`src/rtl/mem_axi_pkg.sv`:
```
// Shared definitions for the PicoRV32-native to AXI4-Lite bridge: response codes,
// FSM state encoding and AxPROT bit positions.
package mem_axi_pkg;

    localparam logic [1:0] RespOkay   = 2'b00;
    localparam logic [1:0] RespExokay = 2'b01;
    localparam logic [1:0] RespSlverr = 2'b10;
    localparam logic [1:0] RespDecerr = 2'b11;

    localparam int unsigned ProtPrivBit  = 0;
    localparam int unsigned ProtNsecBit  = 1;
    localparam int unsigned ProtInstrBit = 2;

    typedef enum logic [2:0] {
        StIdle,
        StWrReq,
        StWrResp,
        StRdReq,
        StRdResp,
        StDone
    } state_e;

endpackage

```
`src/rtl/mem_axi_watchdog.sv`:
```
// Transaction watchdog: counts busy cycles since the bridge left IDLE and flags expiry.
// Instantiated by mem_axi_bridge only when MEM_AXI_BRIDGE_TIMEOUT_EN is defined.
module mem_axi_watchdog #(
    parameter int unsigned TIMEOUT_CYCLES = 1024
) (
    input  logic clk,
    input  logic reset,
    input  logic clear,
    input  logic run,
    output logic expired
);

    localparam logic [15:0] Limit = 16'(TIMEOUT_CYCLES - 1);

    logic [15:0] count_q;

    // Saturates at the limit so expiry stays visible until the transaction ends.
    always_ff @(posedge clk or posedge reset) begin
        if (reset) begin
            count_q <= 16'd0;
        end else if (clear) begin
            count_q <= 16'd0;
        end else if (run && (count_q != Limit)) begin
            count_q <= count_q + 16'd1;
        end
    end

    assign expired = run && (count_q == Limit);

endmodule

```
`src/rtl/mem_axi_bridge.sv`:
```
// PicoRV32 native memory interface to single-outstanding AXI4-Lite master.
// Define MEM_AXI_BRIDGE_TIMEOUT_EN to build in the transaction watchdog.
module mem_axi_bridge
    import mem_axi_pkg::*;
#(
    parameter int unsigned TIMEOUT_CYCLES = 1024,
    parameter logic [31:0] ERR_RDATA      = 32'hDEAD_BEEF
) (
    input  logic        clk,
    input  logic        reset,
    input  logic        mem_valid,
    input  logic        mem_instr,
    input  logic [31:0] mem_addr,
    input  logic [31:0] mem_wdata,
    input  logic [3:0]  mem_wstrb,
    output logic        mem_ready,
    output logic [31:0] mem_rdata,
    output logic        bus_err,
    output logic [31:0] m_awaddr,
    output logic        m_awvalid,
    input  logic        m_awready,
    output logic [2:0]  m_awprot,
    output logic [31:0] m_wdata,
    output logic [3:0]  m_wstrb,
    output logic        m_wvalid,
    input  logic        m_wready,
    input  logic [1:0]  m_bresp,
    input  logic        m_bvalid,
    output logic        m_bready,
    output logic [31:0] m_araddr,
    output logic        m_arvalid,
    input  logic        m_arready,
    output logic [2:0]  m_arprot,
    input  logic [31:0] m_rdata,
    input  logic [1:0]  m_rresp,
    input  logic        m_rvalid,
    output logic        m_rready
);

    state_e state_q, state_d;

    logic        abort;
    logic        busy;
    logic        expired;
    logic        aw_clear, w_clear;
    logic        b_hs, ar_hs, r_hs;

    logic [31:0] addr_q, addr_d;
    logic [31:0] wdata_d;
    logic [3:0]  wstrb_d;
    logic [2:0]  arprot_d;
    logic [1:0]  resp_q, resp_d;
    logic [31:0] rdata_d;
    logic        awvalid_d, wvalid_d, bready_d, arvalid_d, rready_d;
    logic        ready_d, err_d;

    assign busy     = state_q inside {StWrReq, StWrResp, StRdReq, StRdResp};
    assign aw_clear = ~m_awvalid | m_awready;
    assign w_clear  = ~m_wvalid | m_wready;
    assign b_hs     = m_bvalid & m_bready;
    assign ar_hs    = m_arvalid & m_arready;
    assign r_hs     = m_rvalid & m_rready;

`ifdef MEM_AXI_BRIDGE_TIMEOUT_EN
    mem_axi_watchdog #(
        .TIMEOUT_CYCLES(TIMEOUT_CYCLES)
    ) u_watchdog (
        .clk    (clk),
        .reset  (reset),
        .clear  (state_q == StIdle),
        .run    (busy),
        .expired(expired)
    );
`else
    logic unused_timeout;
    assign unused_timeout = (TIMEOUT_CYCLES == 0);
    assign expired        = 1'b0;
`endif

    always_ff @(posedge clk or posedge reset) begin
        if (reset) begin
            state_q <= StIdle;
        end else begin
            state_q <= state_d;
        end
    end

    always_comb begin
        state_d = state_q;
        abort   = 1'b0;
        unique case (state_q)
            StIdle:   if (mem_valid) state_d = (|mem_wstrb) ? StWrReq : StRdReq;
            StWrReq:  if (aw_clear && w_clear) state_d = StWrResp;
            StWrResp: if (b_hs) state_d = StDone;
            StRdReq:  if (ar_hs) state_d = StRdResp;
            StRdResp: if (r_hs) state_d = StDone;
            StDone:   state_d = StIdle;
            default:  state_d = StIdle;
        endcase
        // A handshake that lets the FSM advance this cycle beats the watchdog.
        if (busy && expired && (state_d == state_q)) begin
            state_d = StDone;
            abort   = 1'b1;
        end
    end

    always_comb begin
        awvalid_d = 1'b0;
        wvalid_d  = 1'b0;
        if (state_d == StWrReq) begin
            awvalid_d = (state_q == StIdle) | (m_awvalid & ~m_awready);
            wvalid_d  = (state_q == StIdle) | (m_wvalid & ~m_wready);
        end
        bready_d  = (state_d == StWrResp);
        arvalid_d = (state_d == StRdReq);
        rready_d  = (state_d == StRdResp);
        ready_d   = (state_d == StDone);

        addr_d   = addr_q;
        wdata_d  = m_wdata;
        wstrb_d  = m_wstrb;
        arprot_d = m_arprot;
        if (state_d == StIdle) begin
            addr_d   = 32'h0;
            wdata_d  = 32'h0;
            wstrb_d  = 4'h0;
            arprot_d = 3'b000;
        end else if (state_q == StIdle) begin
            addr_d                 = mem_addr;
            wdata_d                = mem_wdata;
            wstrb_d                = mem_wstrb;
            arprot_d               = 3'b000;
            arprot_d[ProtInstrBit] = mem_instr;
        end

        resp_d = resp_q;
        if (b_hs) resp_d = m_bresp;
        if (r_hs) resp_d = m_rresp;
        err_d = (state_d == StDone) && (abort || (resp_d != RespOkay));

        rdata_d = mem_rdata;
        if (r_hs) begin
            rdata_d = m_rdata;
        end else if (abort && (state_q inside {StRdReq, StRdResp})) begin
            rdata_d = ERR_RDATA;
        end
    end

    always_ff @(posedge clk or posedge reset) begin
        if (reset) begin
            addr_q    <= 32'h0;
            m_wdata   <= 32'h0;
            m_wstrb   <= 4'h0;
            m_arprot  <= 3'b000;
            resp_q    <= RespOkay;
            mem_rdata <= 32'h0;
            mem_ready <= 1'b0;
            bus_err   <= 1'b0;
            m_awvalid <= 1'b0;
            m_wvalid  <= 1'b0;
            m_bready  <= 1'b0;
            m_arvalid <= 1'b0;
            m_rready  <= 1'b0;
        end else begin
            addr_q    <= addr_d;
            m_wdata   <= wdata_d;
            m_wstrb   <= wstrb_d;
            m_arprot  <= arprot_d;
            resp_q    <= resp_d;
            mem_rdata <= rdata_d;
            mem_ready <= ready_d;
            bus_err   <= err_d;
            m_awvalid <= awvalid_d;
            m_wvalid  <= wvalid_d;
            m_bready  <= bready_d;
            m_arvalid <= arvalid_d;
            m_rready  <= rready_d;
        end
    end

    // One address register feeds both channels so downstream decode always agrees.
    assign m_awaddr = addr_q;
    assign m_araddr = addr_q;
    assign m_awprot = 3'b000;

endmodule

```
`config.mk`:
```
export PLATFORM = ihp-sg13g2
export DESIGN_NAME = mem_axi_bridge
export DESIGN_NICKNAME = d
export VERILOG_FILES = /design/src/rtl/mem_axi_pkg.sv /design/src/rtl/mem_axi_watchdog.sv /design/src/rtl/mem_axi_bridge.sv
export SDC_FILE = /design/constraint.sdc
export NUM_CORES = 1
export LEC_CHECK = 0
export BUFFER_PORTS_ARGS = -buffer_cell sg13g2_buf_2
export CORE_ASPECT_RATIO = 0.8
export CORE_MARGIN = 24
export CORE_UTILIZATION = 51
export CTS_CLUSTER_DIAMETER = 30
export DETAILED_ROUTE_END_ITERATION = 16
export PLACE_DENSITY = 0.87
export SETUP_SLACK_MARGIN = 0.4
export SLEW_MARGIN = 20
export SYNTH_ARGS = -nofsm -noshare
export SYNTH_HDL_FRONTEND = slang
export SYNTH_SLANG_ARGS = --single-unit
```
`constraint.sdc`:
```
create_clock -name clk -period 7.2 [get_ports clk]
set_input_delay 0.36 -clock clk [delete_from_list [all_inputs] [get_ports clk]]
set_output_delay 0.36 -clock clk [all_outputs]
set_load 0.03 [all_outputs]
```
`ihp-sg13g2_excerpts/config.mk`:
```
# Some lines of ihp-sg13g2/config.mk
# The design's config.mk overrides what is set with ?=.
export DONT_USE_CELLS += \
sg13g2_lgcp_1 \
sg13g2_sighold \
sg13g2_slgcp_1 \
sg13g2_dfrbp_2
export CORE_MARGIN ?= 17.5
export PLACE_DENSITY ?= 0.65
export MIN_ROUTING_LAYER    ?= Metal2
export MAX_ROUTING_LAYER    ?= Metal5
```
`ihp-sg13g2_excerpts/tech.lef`:
```
# Some lines of ihp-sg13g2/lef/sg13g2_tech.lef
LAYER Metal2
  TYPE ROUTING ;
  DIRECTION VERTICAL ;
  PITCH 0.48 ;
  WIDTH 0.20 ;
END Metal2
LAYER Metal3
  TYPE ROUTING ;
  DIRECTION HORIZONTAL ;
  PITCH 0.42 ;
  WIDTH 0.20 ;
END Metal3
LAYER Metal4
  TYPE ROUTING ;
  DIRECTION VERTICAL ;
  PITCH 0.48 ;
  WIDTH 0.20 ;
END Metal4
LAYER Metal5
  TYPE ROUTING ;
  DIRECTION HORIZONTAL ;
  PITCH 0.42 ;
  WIDTH 0.20 ;
END Metal5
# Some lines of ihp-sg13g2/lef/sg13g2_stdcell.lef
SITE CoreSite
  CLASS CORE ;
  SIZE 0.48 BY 3.78 ;
END CoreSite
```
`ihp-sg13g2_excerpts/setRC.tcl`:
```
# Some lines of ihp-sg13g2/setRC.tcl
# Resistance in kohm and capacitance in pF, per um of wire. Final timing uses extracted values instead.
set_layer_rc -layer Metal2 -resistance 2.53519E-03 -capacitance 1.69121E-04
set_layer_rc -layer Metal3 -resistance 1.54329E-03 -capacitance 1.82832E-04
set_layer_rc -layer Metal4 -resistance 6.31424E-04 -capacitance 1.66454E-04
set_layer_rc -layer Metal5 -resistance 6.84051E-04 -capacitance 8.57431E-05
set_wire_rc -signal -resistance 2.07259E-03 -capacitance 1.73072E-04
set_wire_rc -clock -resistance 2.48603E-03 -capacitance 1.44812E-04
```
`ihp-sg13g2_excerpts/cells.lib`:
```
/* Parts of the Liberty data used for synthesis and timing (excerpt, values as in the source).
   Cells: for some kinds of gate, the type with the most instances after synthesis of run 1. It also
   covers part of the worst setup path after layout of run 1. Some of that path's arcs have their
   delay table, in full. The other tables are samples, cut to their first index points. Everything
   else is left out. */
/* ihp-sg13g2/lib/sg13g2_stdcell_typ_1p20V_25C.lib */
library (sg13g2_stdcell_typ_1p20V_25C) {
  delay_model : table_lookup;
  capacitive_load_unit (1,pf);
  leakage_power_unit : "1pW";
  time_unit : "1ns";
  voltage_unit : "1V";
  nom_temperature : 25;
  nom_voltage : 1.2;
  operating_conditions (sg13g2_stdcell_typ_1p20V_25C) {
    process : 1;
    temperature : 25;
    voltage : 1.2;
  }
  lu_table_template (TIMING_DELAY_7x7ds1) {
    variable_1 : input_net_transition;
    variable_2 : total_output_net_capacitance;
  }
  power_lut_template (passive_POWER_7x1ds1) {
    variable_1 : input_transition_time;
  }
  cell (sg13g2_buf_1) {
    area : 7.2576;
    cell_leakage_power : 110.317;
    pin (X) {
      direction : "output";
      function : "A";
    }
    pin (A) {
      direction : "input";
      capacitance : 0.00226339;
      rise_capacitance : 0.00229273;
      fall_capacitance : 0.00223405;
    }
  }
  cell (sg13g2_dfrbpq_1) {
    area : 48.9888;
    cell_leakage_power : 510.516;
    pin (Q) {
      direction : "output";
      function : "IQ";
      timing () {
        related_pin : "CLK";
        timing_sense : non_unate;
        timing_type : rising_edge;
        cell_rise (TIMING_DELAY_7x7ds1) {
          index_1 ("0.0186, 0.0966, 0.174, 0.3294, 0.6408, 1.263, 2.5074");
          index_2 ("0.001, 0.0234, 0.039, 0.0648, 0.108, 0.18, 0.3");
          values ( \
            "0.156312, 0.221556, 0.264872, 0.336742, 0.456284, 0.655461, 0.98727", \
            "0.193883, 0.259702, 0.303134, 0.374646, 0.494267, 0.693571, 1.02603", \
            "0.219552, 0.28525, 0.328671, 0.400172, 0.519756, 0.718981, 1.05283", \
            "0.258003, 0.323679, 0.367198, 0.438686, 0.558207, 0.75734, 1.0894", \
            "0.313349, 0.378983, 0.422406, 0.494019, 0.613563, 0.812697, 1.14462", \
            "0.389671, 0.455303, 0.498808, 0.570266, 0.689911, 0.889149, 1.22102", \
            "0.492522, 0.55849, 0.601935, 0.673454, 0.793027, 0.992345, 1.32417" \
          );
        }
      }
    }
    pin (CLK) {
      direction : "input";
      capacitance : 0.00276968;
      rise_capacitance : 0.00296935;
      fall_capacitance : 0.00253673;
      internal_power () {
        rise_power (passive_POWER_7x1ds1) {
          index_1 ("0.0186, 0.0966, 0.174");
          values ( \
            "0.0110468, 0.0106605, 0.0106869" \
          );
        }
      }
    }
    pin (D) {
      direction : "input";
      capacitance : 0.00141962;
      rise_capacitance : 0.00140953;
      fall_capacitance : 0.00142972;
    }
    pin (RESET_B) {
      direction : "input";
      capacitance : 0.00508666;
      rise_capacitance : 0.00509659;
      fall_capacitance : 0.00507838;
    }
    ff (IQ,IQN) {
      clear : "RESET_B'";
      clocked_on : "CLK";
      next_state : "D";
    }
  }
  cell (sg13g2_mux2_1) {
    area : 18.144;
    cell_leakage_power : 246.339;
    pin (X) {
      direction : "output";
      function : "(!S*A0)+(S*A1)";
    }
    pin (A0) {
      direction : "input";
      capacitance : 0.00278055;
      rise_capacitance : 0.00282301;
      fall_capacitance : 0.00273808;
    }
    pin (A1) {
      direction : "input";
      capacitance : 0.00288461;
      rise_capacitance : 0.0029269;
      fall_capacitance : 0.00284232;
    }
    pin (S) {
      direction : "input";
      capacitance : 0.00505031;
      rise_capacitance : 0.00509659;
      fall_capacitance : 0.00500403;
    }
  }
  cell (sg13g2_nand2_1) {
    area : 7.2576;
    cell_leakage_power : 81.2456;
    pin (Y) {
      direction : "output";
      function : "!(A*B)";
    }
    pin (A) {
      direction : "input";
      capacitance : 0.00288593;
      rise_capacitance : 0.00292764;
      fall_capacitance : 0.00284422;
    }
    pin (B) {
      direction : "input";
      capacitance : 0.00297812;
      rise_capacitance : 0.00309603;
      fall_capacitance : 0.0028602;
    }
  }
  cell (sg13g2_nand3_1) {
    area : 9.072;
    pin (Y) {
      direction : "output";
      function : "!(A*B*C)";
      timing () {
        related_pin : "B";
        timing_sense : negative_unate;
        timing_type : combinational;
        cell_rise (TIMING_DELAY_7x7ds1) {
          index_1 ("0.0186, 0.0966, 0.174, 0.3294, 0.6408, 1.263, 2.5074");
          index_2 ("0.001, 0.0234, 0.039, 0.0648, 0.108, 0.18, 0.3");
          values ( \
            "0.0295372, 0.0930953, 0.136422, 0.208544, 0.327595, 0.527243, 0.85908", \
            "0.057047, 0.136423, 0.18092, 0.252667, 0.372284, 0.571684, 0.903882", \
            "0.0721303, 0.171405, 0.220565, 0.294749, 0.414805, 0.614123, 0.946171", \
            "0.0919035, 0.226326, 0.287454, 0.373062, 0.500542, 0.702267, 1.03455", \
            "0.116275, 0.306293, 0.388494, 0.499949, 0.652717, 0.873069, 1.21365", \
            "0.142293, 0.409546, 0.527117, 0.676919, 0.880621, 1.15463, 1.53984", \
            "0.164137, 0.535143, 0.703779, 0.922972, 1.20536, 1.57533, 2.06682" \
          );
        }
      }
    }
    pin (A) {
      direction : "input";
      capacitance : 0.00287977;
      rise_capacitance : 0.00291574;
      fall_capacitance : 0.0028438;
    }
    pin (B) {
      direction : "input";
      capacitance : 0.00300949;
      rise_capacitance : 0.00311491;
      fall_capacitance : 0.00290407;
    }
    pin (C) {
      direction : "input";
      capacitance : 0.00297917;
      rise_capacitance : 0.00310025;
      fall_capacitance : 0.00285809;
    }
  }
  cell (sg13g2_o21ai_1) {
    area : 9.072;
    cell_leakage_power : 126.64;
    pin (Y) {
      direction : "output";
      function : "!((A1+A2)*B1)";
    }
    pin (A1) {
      direction : "input";
      capacitance : 0.00337155;
      rise_capacitance : 0.00346418;
      fall_capacitance : 0.00327892;
    }
    pin (A2) {
      direction : "input";
      capacitance : 0.0033406;
      rise_capacitance : 0.00352754;
      fall_capacitance : 0.00315366;
    }
    pin (B1) {
      direction : "input";
      capacitance : 0.00320963;
      rise_capacitance : 0.00329962;
      fall_capacitance : 0.00311964;
    }
  }
}
```
[After elaboration in Yosys (flattened, before gate mapping)]
Index checks and enable logic that the tools add are counted.
Cells by class
  reduce and logical (&&, ||, !) cells: 7
  muxes and demuxes: 20
  equal/unequal tests: 9
  bitwise gates (word level): 13
Operators with widths (count)
  2-to-1 mux 32 bit: 5
  2-to-1 mux 3 bit: 7
  case mux 3 bit (5 select lines): 1
  == test 3 x 2 -> 1 bit, second input constant: 4
  == test 3 bit, second input constant: 3
  2-to-1 mux 4 bit: 2
  == test 3 x 1 -> 1 bit, second input constant: 2
  logical NOT 3 bit: 2
  2-to-1 mux 2 bit: 3
  bitwise AND 1 bit: 5
  NOT 1 bit: 4
  OR 1 bit: 4
  nonzero test 2 bit: 2
  OR reduction 4 bit: 1
  logical AND 1 bit: 2
  2-to-1 mux 1 bit: 2
Storage, ports and cells
  register bits: 115
  input bits: 113

[Logic depth before layout (Yosys ltp)]
Gate-level depths: netlist of run 1.
  word-level depth: 7
  gate-level depth with buffers: 8

[Least setup slack after synthesis of run 1]
Ideal clock, no wire load.
  kind: input-to-reg
  start point: input m_wready
  end point: register m_wdata[10]
  arrival time: 1208 ps
  setup slack: 5871 ps
  stages: 8
  cells stage by stage: nand2b_2 > nand4_1 > nand4_1 > nor4_2 > buf_8 > buf_16 > buf_16 > o21ai_1
On the way
  cells in the longest elaborated chain, start to end: 6
  elaborated cells between the ends (all ways): 7
  those cells by class: mux (3); bitwise (1); reduce/logical (3)
Ends and longest elaborated chain
  start, declared: line mem_axi_bridge.sv:26  | input logic m_wready,
  OR 1 bit (*): line mem_axi_bridge.sv:59  | assign w_clear = ~m_wvalid | m_wready;
  logical AND 1 bit (*): line mem_axi_bridge.sv:93  | StWrReq: if (aw_clear && w_clear) state_d = StWrResp;
  2-to-1 mux 3 bit (*): line mem_axi_bridge.sv:93
  case mux 3 bit (5 select lines) (*): line mem_axi_bridge.sv:91  | unique case (state_q)
  net state_d[1]: line mem_axi_bridge.sv:40  | state_e state_q, state_d;
  logical NOT 3 bit (*): line mem_axi_bridge.sv:123  | if (state_d == StIdle) begin
  2-to-1 mux 32 bit or nonzero test 2 bit (tied branches)
  end signal, assigned: line mem_axi_bridge.sv:166  | m_wdata <= wdata_d;
  end, declared: line mem_axi_bridge.sv:23  | output logic [31:0] m_wdata,
The timed path passes the listed nets; every way through them passes the cells marked *.
A chain may end at the register's enable or synchronous reset.

[Final worst setup path of run 1]
  start point: register state_q[2]
  end point: register addr_q[1], in the netlist m_araddr[1]
On the way
  cells in the longest elaborated chain, start to end: 4
  elaborated cells between the ends (all ways): 14
  those cells by class: eq/ne (4); mux (7); reduce/logical (3)
Ends and longest elaborated chain
  start, declared: line mem_axi_bridge.sv:40
  start signal, assigned: line mem_axi_bridge.sv:82  | state_q <= StIdle;
  start signal, assigned: line mem_axi_bridge.sv:84  | state_q <= state_d;
  == test 3 bit (tied with other cells): line mem_axi_bridge.sv:91
  case mux 3 bit (5 select lines) (*): line mem_axi_bridge.sv:91
  net state_d[1]: line mem_axi_bridge.sv:40
  logical NOT 3 bit (*): line mem_axi_bridge.sv:123
  2-to-1 mux 32 bit or nonzero test 2 bit (tied branches)
  end signal, assigned: line mem_axi_bridge.sv:165  | addr_q <= addr_d;
  end, declared: line mem_axi_bridge.sv:48  | logic [31:0] addr_q, addr_d;
Marks and branches as above.

[Use of the excerpt's cells after synthesis of run 1]
Instances and area
  nand2_1: count 145, area of all instances 1052.4 sq um
  dfrbpq_1: count 113, area of all instances 5535.7 sq um
  o21ai_1: count 72, area of all instances 653.2 sq um
  buf_1: count 55, area of all instances 399.2 sq um
  mux2_1: count 36, area of all instances 653.2 sq um
  nand3_1: count 4, area of all instances 36.3 sq um
  other types (19): count 39, area of all instances 546.1 sq um
  total: count 464, area of all instances 8876.0 sq um

[Cell delays on the worst setup path of the routed design of run 1]
Extracted parasitics: loads include the wires, and delays are computed at the effective capacitance, not at the whole load.
Launch
  kind: reg-to-reg
  launch clock arrival: 0.3523 ns
Arc by arc
  dfrbpq_1: timing arc CLK to Q, edges rise to rise, input wire delay 0.0000 ns, input transition 0.0232 ns, fanout 7, output load 0.0356 pF, arc delay 0.2575 ns
  nor3_1: timing arc B to Y, edges rise to fall, input wire delay 0.0005 ns, input transition 0.1497 ns, fanout 2, output load 0.0092 pF, arc delay 0.0962 ns
  nand3_1: timing arc B to Y, edges fall to rise, input wire delay 0.0001 ns, input transition 0.0625 ns, fanout 3, output load 0.0152 pF, arc delay 0.0909 ns
  nand4_1: timing arc B to Y, edges rise to fall, input wire delay 0.0001 ns, input transition 0.0820 ns, fanout 3, output load 0.0127 pF, arc delay 0.1879 ns
  nor4_2: timing arc A to Y, edges fall to rise, input wire delay 0.0001 ns, input transition 0.1788 ns, fanout 5, output load 0.0299 pF, arc delay 0.3296 ns
  buf_1: timing arc A to X, edges rise to rise, input wire delay 0.0002 ns, input transition 0.3021 ns, fanout 8, output load 0.0367 pF, arc delay 0.2339 ns
  buf_1: timing arc A to X, edges rise to rise, input wire delay 0.0004 ns, input transition 0.1559 ns, fanout 8, output load 0.0395 pF, arc delay 0.2104 ns
  buf_1: timing arc A to X, edges rise to rise, input wire delay 0.0008 ns, input transition 0.1666 ns, fanout 7, output load 0.0299 pF, arc delay 0.1868 ns
  buf_1: timing arc A to X, edges rise to rise, input wire delay 0.0003 ns, input transition 0.1284 ns, fanout 8, output load 0.0405 pF, arc delay 0.2056 ns
  o21ai_1: timing arc A1 to Y, edges rise to fall, input wire delay 0.0004 ns, input transition 0.1702 ns, fanout 1, output load 0.0074 pF, arc delay 0.1219 ns
End of the path
  arrival time: 2.2759 ns
  required time: 7.4322 ns
  setup slack: 5.1562 ns

==> flow_metrics.tcl, run 1 <==
set metrics [dict create \
    status "complete, but fails checks" \
    violations "max-fanout violations" \
    portBuffers 252 \
    critPathRequiredTime_ns 7.43 \
    arrival_ns 2.28 \
    wl_mm 24.73 \
    yosys.area.top_type_share 0.6237 \
    ys_ff_latch 113 \
    crit_fanout 8 \
    drcViolationCount 0 \
    cpMaxStageDelayCell "nor4_2" \
    fin_crit_ns 2.044 \
    synth_most_common_cell "nand2_1" \
    setup_slack_ns 5.156 \
    startpoint_type "register" \
    cts_hold_buf 0 \
    slew_headroom 0.8697 \
    clk_path_buf_depth 3 \
    fin_tns_setup_ns 0 \
    slew_viol_final 0 \
    well_tap_count 0 \
    row_count 30 \
    final_util 0.7488 \
    vias 4370 \
    setup_viol 0 \
    start_util 0.5312 \
    path_cells "nor3_1 > nand3_1 > nand4_1 > nor4_2 > buf_1 > buf_1 > buf_1 > buf_1 > o21ai_1" \
    yosys.area.top_type "dfrbpq_1" \
    wl_metal2_mm 12.84 \
    routed-wl-metal3_mm 10.92 \
    finClkSkew_ns 0.01275 \
    avgSynthCellArea_sq_um 19.13 \
    grt_pass1_vias 4551 \
    viasPerCell 5.661 \
    finalHoldViolCount 0 \
    die_h_um 166.0 \
    fin_crit_sh 0.2839 \
    syn2layout_area_growth_pct 40.96 \
    ys_top_cells_by_area "dfrbpq_1 (62%), nand2_1 (12%), mux2_1 (7.4%)" \
    p_per_area_nw_per_um2 286.2 \
    drt_iter0_markers 220 \
    drive_above_1_share 0.3977 \
    netlist_instances 464 \
    stdcell_count 772 \
    vdd_drop_max_uv 3906 \
    hpwl_mm 19.51 \
    routedWlPerCell_um 32.03 \
    insertion_delay_ns 0.36 \
    cts_made_buffers 49 \
    grt_use_total 0.09835 \
    grt_start_max_net_pins 17 \
    cts_setup_buffers 0 \
    antenna_found_initial 0 \
    syn_area_sq_um 8876 \
    grt_first_pass_wirelength_mm 35.83 \
    die-area_sq_um 32450 \
    synth_cell_type_count 25 \
    dp_cells 708 \
    power_leakage_nw 381.6 \
    die_x_um 195.5 \
    pre_cts_slack_ns 5.013 \
    overflow 0 \
    ys_top_cells_by_count "nand2_1 (145), dfrbpq_1 (113), o21ai_1 (72)" \
    cts_tree "built" \
    wl_metal4_um 954 \
    yosys_warnings 1 \
    place_congestion 0.6281 \
    crit_type "register to register" \
    ctsResizeCount 0 \
    drv_fanout 1 \
    ant_nets 0 \
    cp_common_cell "buf_1" \
    cts_root_buf "buf_8" \
    cts.reportedPaths.clkPinSlew_ns 0.03 \
    n_antenna_cell 0 \
    ctsHtreeMaxLevel 5 \
    ys_seq_area_frac 0.6237 \
    clock_sinks 113 \
    end_kind "register" \
    nets 872 \
    maxCapViolations 0 \
    ys.flop_type "dfrbpq_1" \
    max_freq_mhz 489.3 \
    io_pins 258 \
    worstMarginPinSlew_ns 0.3267 \
    hold_path_class "input pin to register" \
    coreArea_sq_um 16710 \
    nFillCells 678 \
    cp_slowest_stage_delay_ns 0.33 \
    first_pass_iters 4 \
    rsz0062_at_grt "false" \
]
-- per-layer routing --
metal | global-route usage | vias to the layer above | part of all wire
Metal1 | - | 2186 | -
Metal2 | 0.2442 | 2052 | 0.52
Metal3 | 0.1542 | 130 | 0.44
Metal4 | 0.005238 | 2 | 0.039
Metal5 | 0 | - | 0.00016
-- cells by family after synthesis --
family,share of synthesized area
xor+xnor,0.003271
buf+inv,0.07563
flops,0.6237
compound gates,0.07563
other cells,0.0008177
simple gates,0.1474
mux,0.07359
-- where the power goes --
group | total [mW] | internal (mW) | switching (mW)
combinational | 1.26 | 0.419 | 0.837
clock | 0.925 | 0.663 | 0.262
sequential | 1.40 | 1.28 | 0.116
-- metrics by stage --
step | total power, mW | area [sq um] | hold WS (ns)
2_1_floorplan | 2.283 | 8905 | 0.3529
3_3_place_gp | 2.600 | 10930 | 0.2733
3_5_place_dp | 2.649 | 10930 | 0.2758
4_1_cts | 3.590 | 12510 | 0.1561
5_1_grt | 3.742 | 12510 | 0.1556
6_report | 3.581 | 12510 | 0.1679
-- layout by cell type, fill, tap and decap left out --
cell type,count
and2_1,3
xnor2_1,1
nor2_2,1
inv_1,19
buf_8,33
o21ai_1,72
xor2_1,1
nand4_1,5
nand2b_1,1
nand2b_2,2
nand2_2,1
buf_2,252
nor3_1,2
a21oi_1,2
mux2_1,36
dfrbpq_1,113
nor2b_2,1
nor4_2,1
tielo,5
nor4_1,1
buf_1,53
nand2_1,145
nor2_1,2
nand3_1,4
buf_16,16
-- path summary, 6_finish.rpt --
path,start,endpoint,slack (ns),cells past startpoint
max,state_q[2]$_DFF_PP0_,m_araddr[1]$_DFFE_PP0P_,5.16,9
min,mem_addr[31],m_araddr[31]$_DFFE_PP0P_,0.17,3
max reg2reg,state_q[2]$_DFF_PP0_,m_araddr[1]$_DFFE_PP0P_,5.16,9
min reg2reg,m_wdata[17]$_DFFE_PP0P_,m_wdata[17]$_DFFE_PP0P_,0.28,2
max in group asynchronous,reset,mem_rdata[25]$_DFFE_PP0P_,5.77,6
min in group asynchronous,reset,m_wdata[27]$_DFFE_PP0P_,0.33,2
-- flip-flops by register name, indices dropped and copies added, names as in the netlist --
register / count
m_araddr: 32
m_wvalid: 1
m_bready: 1
m_arprot: 1
resp_q: 2
mem_ready: 1
m_arvalid: 1
bus_err: 1
m_awvalid: 1
state_q: 3
m_wdata: 32
mem_rdata: 32
m_rready: 1
m_wstrb: 4
-- critical path, delay by kind of cell (launching register included) --
family / cells / cell delay, ns
buf+inv: 4 / 0.84
simple gates: 4 / 0.71
flops: 1 / 0.26
compound gates: 1 / 0.12
-- area by class of cell --
| cell class | instances | area, sq um | area share |
|---|---|---|---|
| inverters | 4 | 21.77 | 0.001740 |
| flip-flops and latches | 113 | 5536 | 0.4424 |
| repair buffers | 305 | 2671 | 0.2135 |
| multi-input cells | 281 | 2662 | 0.2127 |
| clock inverters | 15 | 81.65 | 0.006526 |
| tie cells | 5 | 36.29 | 0.002900 |
| clock buffers | 49 | 1504 | 0.1202 |
Note: power is estimated with default switching activity, not from simulation.
==> run 2: changes to the inputs <==
--- a/config.mk
+++ b/config.mk
@@ -5,13 +5,14 @@
 export SDC_FILE = /design/constraint.sdc
 export NUM_CORES = 1
 export LEC_CHECK = 0
+export ABC_AREA = 1
 export BUFFER_PORTS_ARGS = -buffer_cell sg13g2_buf_2
 export CORE_ASPECT_RATIO = 0.8
 export CORE_MARGIN = 24
-export CORE_UTILIZATION = 51
+export CORE_UTILIZATION = 49
 export CTS_CLUSTER_DIAMETER = 30
 export DETAILED_ROUTE_END_ITERATION = 16
-export PLACE_DENSITY = 0.87
+export PLACE_DENSITY = 0.83
 export SETUP_SLACK_MARGIN = 0.4
 export SLEW_MARGIN = 20
 export SYNTH_ARGS = -nofsm -noshare
==> constraint.sdc (replaced) <==
create_clock -name clk -period 1.9 [get_ports clk]
set_input_delay 0.095 -clock clk [delete_from_list [all_inputs] [get_ports clk]]
set_output_delay 0.095 -clock clk [all_outputs]
set_load 0.03 [all_outputs]
==> run 2 against run 1 <==
Synthesized cell count is 19% higher. Combinational power grew to 4.0 times the previous value. Count of clock-buffer cells in the layout stayed put. Utilization is 4.8 points higher. Routed wire length is 24% higher. Critical path depth is 3 higher. Final area is 20% higher. Sequential cell count stayed put. Via count is 22% higher. Hold slack worse by 0.11 ns. The flow still finishes with violations (max-fanout violations). Clock power grew to 3.8 times the previous value.
==> flow_metrics.tcl, run 2 <==
set metrics [dict create \
    layout_commonest_cell "buf_2" \
    ys_ff_latch 113 \
    antenna_found_initial 0 \
    drcViolationCount 0 \
    avgSynthCellArea_sq_um 17.28 \
    reg2reg_depth 12 \
    clock_sinks 113 \
    grt_first_pass_wirelength_mm 43.58 \
    whs_path_depth 4 \
    setup_viol 0 \
    finalHoldViolCount 0 \
    grt_pass1_vias 5389 \
    hold_end "m_arvalid$_DFF_PP0_" \
    start_util 0.5061 \
    hold_path_class "input pin to register" \
    routedWlPerCell_um 31.43 \
    die_h_um 172.7 \
    place_congestion 0.6273 \
    end_kind "register" \
    holdWs_ns 0.06130 \
    cts_made_buffers 49 \
    p_per_area_nw_per_um2 917.0 \
    vias 5341 \
    r2r-start "state_q[2]$_DFF_PP0_" \
    status "complete, but fails checks" \
    cp_slowest_stage_delay_ns 0.21 \
    cts_tree "built" \
    wl_metal2_mm 17.66 \
    violations "max-fanout violations" \
    arrival_ns 1.70 \
    cpMaxStageDelayCell "dfrbpq_1" \
    routed-wl-metal3_mm 11.40 \
    n_antenna_cell 0 \
    viasPerCell 5.472 \
    placed_cell_area_sq_um 11600 \
    fin_tns_setup_ns 0 \
    grt_start_max_net_pins 17 \
    fin_crit_sh 0.7691 \
    cp_common_cell "nand2_1" \
    ys_seq_area_frac 0.5815 \
    cts.reportedPaths.clkPinSlew_ns 0.02 \
    hpwl_mm 19.57 \
    pre_cts_slack_ns 0.4432 \
    first_pass_iters 4 \
    min_from "mem_valid" \
    startpoint_type "register" \
    ys.flop_type "dfrbpq_1" \
    netlist_instances 551 \
    worstMarginPinSlew_ns 0.2697 \
    rsz0062_at_grt "false" \
    final_util 0.7970 \
    nets 1076 \
    synth_cell_type_count 22 \
    ctsHtreeMaxLevel 5 \
    max_freq_mhz 684.4 \
    syn2layout_area_growth_pct 57.48 \
    power_leakage_nw 410.3 \
    slew_viol_final 0 \
    portBuffers 252 \
    well_tap_count 0 \
    slew_headroom 0.8925 \
    crit_family "simple AND/OR/NAND/NOR gates" \
    ys_top_cells_by_area "dfrbpq_1 (58%), nand2_1 (16%), nor2b_1 (6.5%)" \
    syn_area_sq_um 9520 \
    crit_type "register to register" \
    wl_mm 30.67 \
    setup_slack_ns 0.4388 \
    maxCapViolations 0 \
    die-area_sq_um 35200 \
    yosys.area.top_type "dfrbpq_1" \
    final_area_sq_um 14990 \
    drv_fanout 1 \
    critPathRequiredTime_ns 2.14 \
    fin_crit_ns 1.461 \
    r2r-end "m_araddr[11]$_DFFE_PP0P_" \
    drive_above_1_share 0.3504 \
    ant_nets 0 \
    ys_top_cells_by_count "nand2_1 (205), dfrbpq_1 (113), nor2b_1 (68)" \
    drt_iter0_markers 300 \
    insertion_delay_ns 0.36 \
    io_pins 258 \
    nFillCells 660 \
    wl_metal4_mm 1.555 \
    overflow 0 \
    yosys_warnings 1 \
    clk_path_buf_depth 3 \
    finClkSkew_ns 0.009301 \
    synth_most_common_cell "nand2_1" \
    most-common-layout-cells "buf_2 (259), nand2_1 (203), dfrbpq_1 (111)" \
    die_x_um 203.8 \
    grt_use_total 0.1132 \
    path_cells "inv_1 > nand2_2 > nor2_1 > nand2_1 > o21ai_1 > nor2_2 > nand3_1 > buf_2 > buf_2 > buf_4 > nand2_1 > nand2_1" \
    row_count 32 \
    crit_fanout 8 \
    rrSetupSlack_ns 0.44 \
    coreArea_sq_um 18810 \
    crit_buf_inv 4 \
    cts_root_buf "buf_8" \
    yosys.area.top_type_share 0.5815 \
    vdd_drop_max_uv 13340 \
]
[run 2: area by class of cell]
cell class | count | area [sq um] | share of cell area
tie | 5 | 36.29 | 0.002420
timing repair buffer | 422 | 4536 | 0.3026
clock buffer | 49 | 1504 | 0.1003
inverter | 17 | 112.5 | 0.007503
sequential | 113 | 5539 | 0.3695
multi-input combinational | 355 | 3182 | 0.2123
clock inverter | 15 | 81.65 | 0.005446
[run 2: layer usage]
layer,share of wire,track usage,vias to the layer above
Metal4,0.051,0.006719,7
Metal3,0.37,0.1508,202
Metal5,0.0016,0,-
Metal1,-,-,2587
Metal2,0.58,0.3180,2545
[run 2: how the worst max path moves through the flow]
stage / startpoint / end / slack (ns) / depth (start not counted)
3_5_place_dp: m_rready$_DFF_PP0_ / m_wdata[16]$_DFFE_PP0P_ / 0.44 / 9
6_report: state_q[2]$_DFF_PP0_ / m_araddr[11]$_DFFE_PP0P_ / 0.44 / 12
5_1_grt: state_q[2]$_DFF_PP0_ / m_araddr[10]$_DFFE_PP0P_ / 0.39 / 12
4_1_cts: state_q[1]$_DFF_PP0_ / m_wdata[16]$_DFFE_PP0P_ / 0.42 / 12
2_1_floorplan: reset / bus_err$_DFF_PP0_ / 0.61 / 1
3_3_place_gp: m_rready$_DFF_PP0_ / m_wdata[11]$_DFFE_PP0P_ / 0.53 / 9
[run 2: per-stage QoR]
stage,power (mW),cells
4_1_cts,13.50,972
5_1_grt,14.38,976
3_5_place_dp,9.745,801
2_1_floorplan,8.559,555
6_report,13.75,976
3_3_place_gp,9.582,801
[run 2: cells by family after synthesis]
group,synth area share
flops,0.5815
simple gates,0.2645
other cells,0.0007623
mux,0.06099
compound gates,0.007997
buf+inv,0.08424
[run 2: report_power, final]
part / switching (mW) / internal [mW] / total (mW)
Clock: 1.03 / 2.51 / 3.55
Combinational: 3.25 / 1.79 / 5.04
Sequential: 0.457 / 4.71 / 5.16
[run 2: worst min-delay path, delay by kind of cell]
| kind | cells | cell delay, ns |
|---|---|---|
| simple gates | 3 | 0.20 |
| buf+inv | 1 | 0.07 |
[run 2: repair_timing]
action	4_1_cts	5_1_grt
setup buffers	0	3
setup endpoints to repair	1	46
hold endpoints to repair	105	1
pin swaps	0	2
resized for setup	2	7
hold buffers	107	1
==> run 3: changes to the inputs <==
==> constraint.sdc (replaced) <==
create_clock -name clk -period 1.5 [get_ports clk]
set_input_delay 0.075 -clock clk [delete_from_list [all_inputs] [get_ports clk]]
set_output_delay 0.075 -clock clk [all_outputs]
set_load 0.03 [all_outputs]
==> run 3 against run 2 <==
Non-clock buffer count up 25. Setup slack got worse by 0.37 ns. The flow still finishes with violations (max-fanout violations). Power rose by 48%. Sequential cell count unchanged. Cell count up 2.6%.
==> flow_metrics.tcl, run 3 (synthesis gave the netlist of run 2 again) <==
set metrics [dict create \
    end_kind "register" \
    vias 5658 \
    status "complete, but fails checks" \
    violations "max-fanout violations" \
    finClkSkew_ns 0.009408 \
    first_pass_iters 5 \
    grt_use_total 0.1192 \
    die_h_um 172.7 \
    grt_first_pass_wirelength_mm 45.94 \
    hold_path_class "input pin to register" \
    combPwrFrac 0.456 \
    power_leakage_nw 373.0 \
    p_int_mw 13.40 \
    setup_viol 0 \
    die_x_um 203.8 \
    row_count 32 \
    ant_nets 0 \
    finalHoldViolCount 0 \
    cts_made_buffers 49 \
    most-common-layout-cells "buf_2 (271), nand2_2 (119), nand2_1 (108), dlygate4sd3_1 (108), dfrbpq_1 (105)" \
    fin_crit_ns 1.427 \
    drcViolationCount 0 \
    fin_crit_sh 0.9516 \
    die-area_sq_um 35200 \
    switching_share 0.3404 \
    cts_root_buf "buf_8" \
    critPathRequiredTime_ns 1.74 \
    cts_tree "built" \
    slew_headroom 0.9000 \
    crit_fanout 8 \
    insertion_delay_ns 0.36 \
    startpoint_type "register" \
    cpMaxStageDelayCell "dfrbpq_2" \
    nets 1101 \
    drv_fanout 1 \
    final_util 0.8644 \
    rsz0062_at_grt "true" \
    antenna_found_initial 0 \
    crit_type "register to register" \
    place_congestion 0.6155 \
    power_frac_clock 0.220 \
    syn2layout_area_growth_pct 70.80 \
    coreArea_sq_um 18810 \
    min_from "mem_wstrb[3]" \
    clock_sinks 113 \
    arrival_ns 1.66 \
    start_util 0.5061 \
    cts.reportedPaths.clkPinSlew_ns 0.03 \
    critPathLaunch "state_q[1]$_DFF_PP0_" \
    grt_pass1_vias 5585 \
    overflow 0 \
    layout_commonest_cell "buf_2" \
    path_cells "buf_1 > nand2_2 > nor2_2 > nand2_2 > o21ai_1 > nor2_2 > buf_1 > nand3_1 > buf_4 > buf_16 > buf_16 > nand2_2 > nand2_2" \
    io_pins 258 \
    p_per_area_nw_per_um2 1249 \
    grt_start_max_net_pins 17 \
    worstMarginPinSlew_ns 0.2507 \
    ctsHtreeMaxLevel 5 \
    drive_above_1_share 0.4865 \
    cp_common_cell "nand2_2" \
    vdd_drop_max_uv 12480 \
    well_tap_count 0 \
    fin_tns_setup_ns 0 \
    sequentialPowerShare 0.323 \
    n_antenna_cell 0 \
    max_freq_mhz 700.6 \
    r2r-start "state_q[1]$_DFF_PP0_" \
    cp_slowest_stage_delay_ns 0.22 \
    switchingPower_mw 6.914 \
    clk_path_buf_depth 3 \
    drt_iter0_markers 427 \
    wl_mm 33.73 \
    routedWlPerCell_um 33.70 \
    maxCapViolations 0 \
    hpwl_mm 19.89 \
    slew_viol_final 0 \
    portBuffers 252 \
    viasPerCell 5.652 \
]
## run 3: cell count changes in the layout (fill, tap and decap cells not counted), moves of 3 or more
cell / before / now
dfrbpq_2: 2 / 8
nand2_2: 24 / 119
buf_16: 16 / 31
nor2b_2: 0 / 3
nor2b_1: 68 / 65
buf_4: 1 / 6
buf_8: 34 / 37
nand2_1: 203 / 108
buf_1: 53 / 43
dfrbpq_1: 111 / 105
buf_2: 259 / 271
## run 3: worst max-delay path: cells and delay by family (launching register included)
| family | cells | cell delay [ns] |
|---|---|---|
| simple gates | 7 | 0.53 |
| buf+inv | 5 | 0.49 |
| flops | 1 | 0.22 |
| compound gates | 1 | 0.08 |
## run 3: metrics by stage
step | setup slack (ns) | cells | power [mW] | area [sq um] | hold slack (ns)
2_1_floorplan | 0.4171 | 555 | 10.85 | 9567 | 0.1992
3_3_place_gp | 0.2383 | 802 | 12.22 | 11640 | 0.2674
3_5_place_dp | 0.1701 | 802 | 12.43 | 11640 | 0.2704
4_1_cts | 0.3032 | 993 | 18.74 | 15720 | 0.004147
5_1_grt | 0.02201 | 1001 | 21.10 | 16260 | 0.04618
6_report | 0.07264 | 1001 | 20.31 | 16260 | 0.05183
## run 3: layer usage
metal / up-vias / wire [um] / track usage
Metal3: 294 / 12030 / 0.1484
Metal4: 0 / 2333 / 0.009174
Metal1: 2638 / - / -
Metal5: - / 0 / 0
Metal2: 2726 / 19360 / 0.3467
## run 3: layout make-up
| type | instances | area (sq um) |
|---|---|---|
| Multi-Input combinational cell | 355 | 3563 |
| Clock buffer | 49 | 1504 |
| Inverter | 17 | 128.8 |
| Tie cell | 5 | 36.29 |
| Sequential cell | 113 | 5550 |
| Fill cell | 531 | 2551 |
| Clock inverter | 15 | 81.65 |
| Timing Repair Buffer | 447 | 5396 |
## run 3: power by group through the flow
stage	sequential, mW	combinational, mW	clock, mW
after floorplan	7.42	3.43	0
after global placement	6.45	5.77	0
after detailed placement	6.49	5.93	0
after CTS	6.49	7.82	4.42
after global routing	6.65	9.79	4.66
final	6.57	9.26	4.48
## run 3: final timing paths
kind	slack [ns]	to	cells after the start
worst max-delay path	0.07	m_araddr[16]$_DFFE_PP0P_	13
min in group asynchronous	0.35	m_araddr[6]$_DFFE_PP0P_	3
worst max register to register	0.07	m_araddr[16]$_DFFE_PP0P_	13
worst min register to register	0.29	m_wdata[17]$_DFFE_PP0P_	2
max in group asynchronous	0.62	mem_rdata[2]$_DFFE_PP0P_	5
worst min-delay path	0.05	m_wstrb[3]$_DFFE_PP0P_	5
## run 3: what timing repair did
item	4_1_cts	5_1_grt
hold buffers	108	0
setup buffers	19	8
setup endpoints to repair	77	82
hold endpoints to repair	105	0
pin swaps	9	4
gates resized for setup	108	82
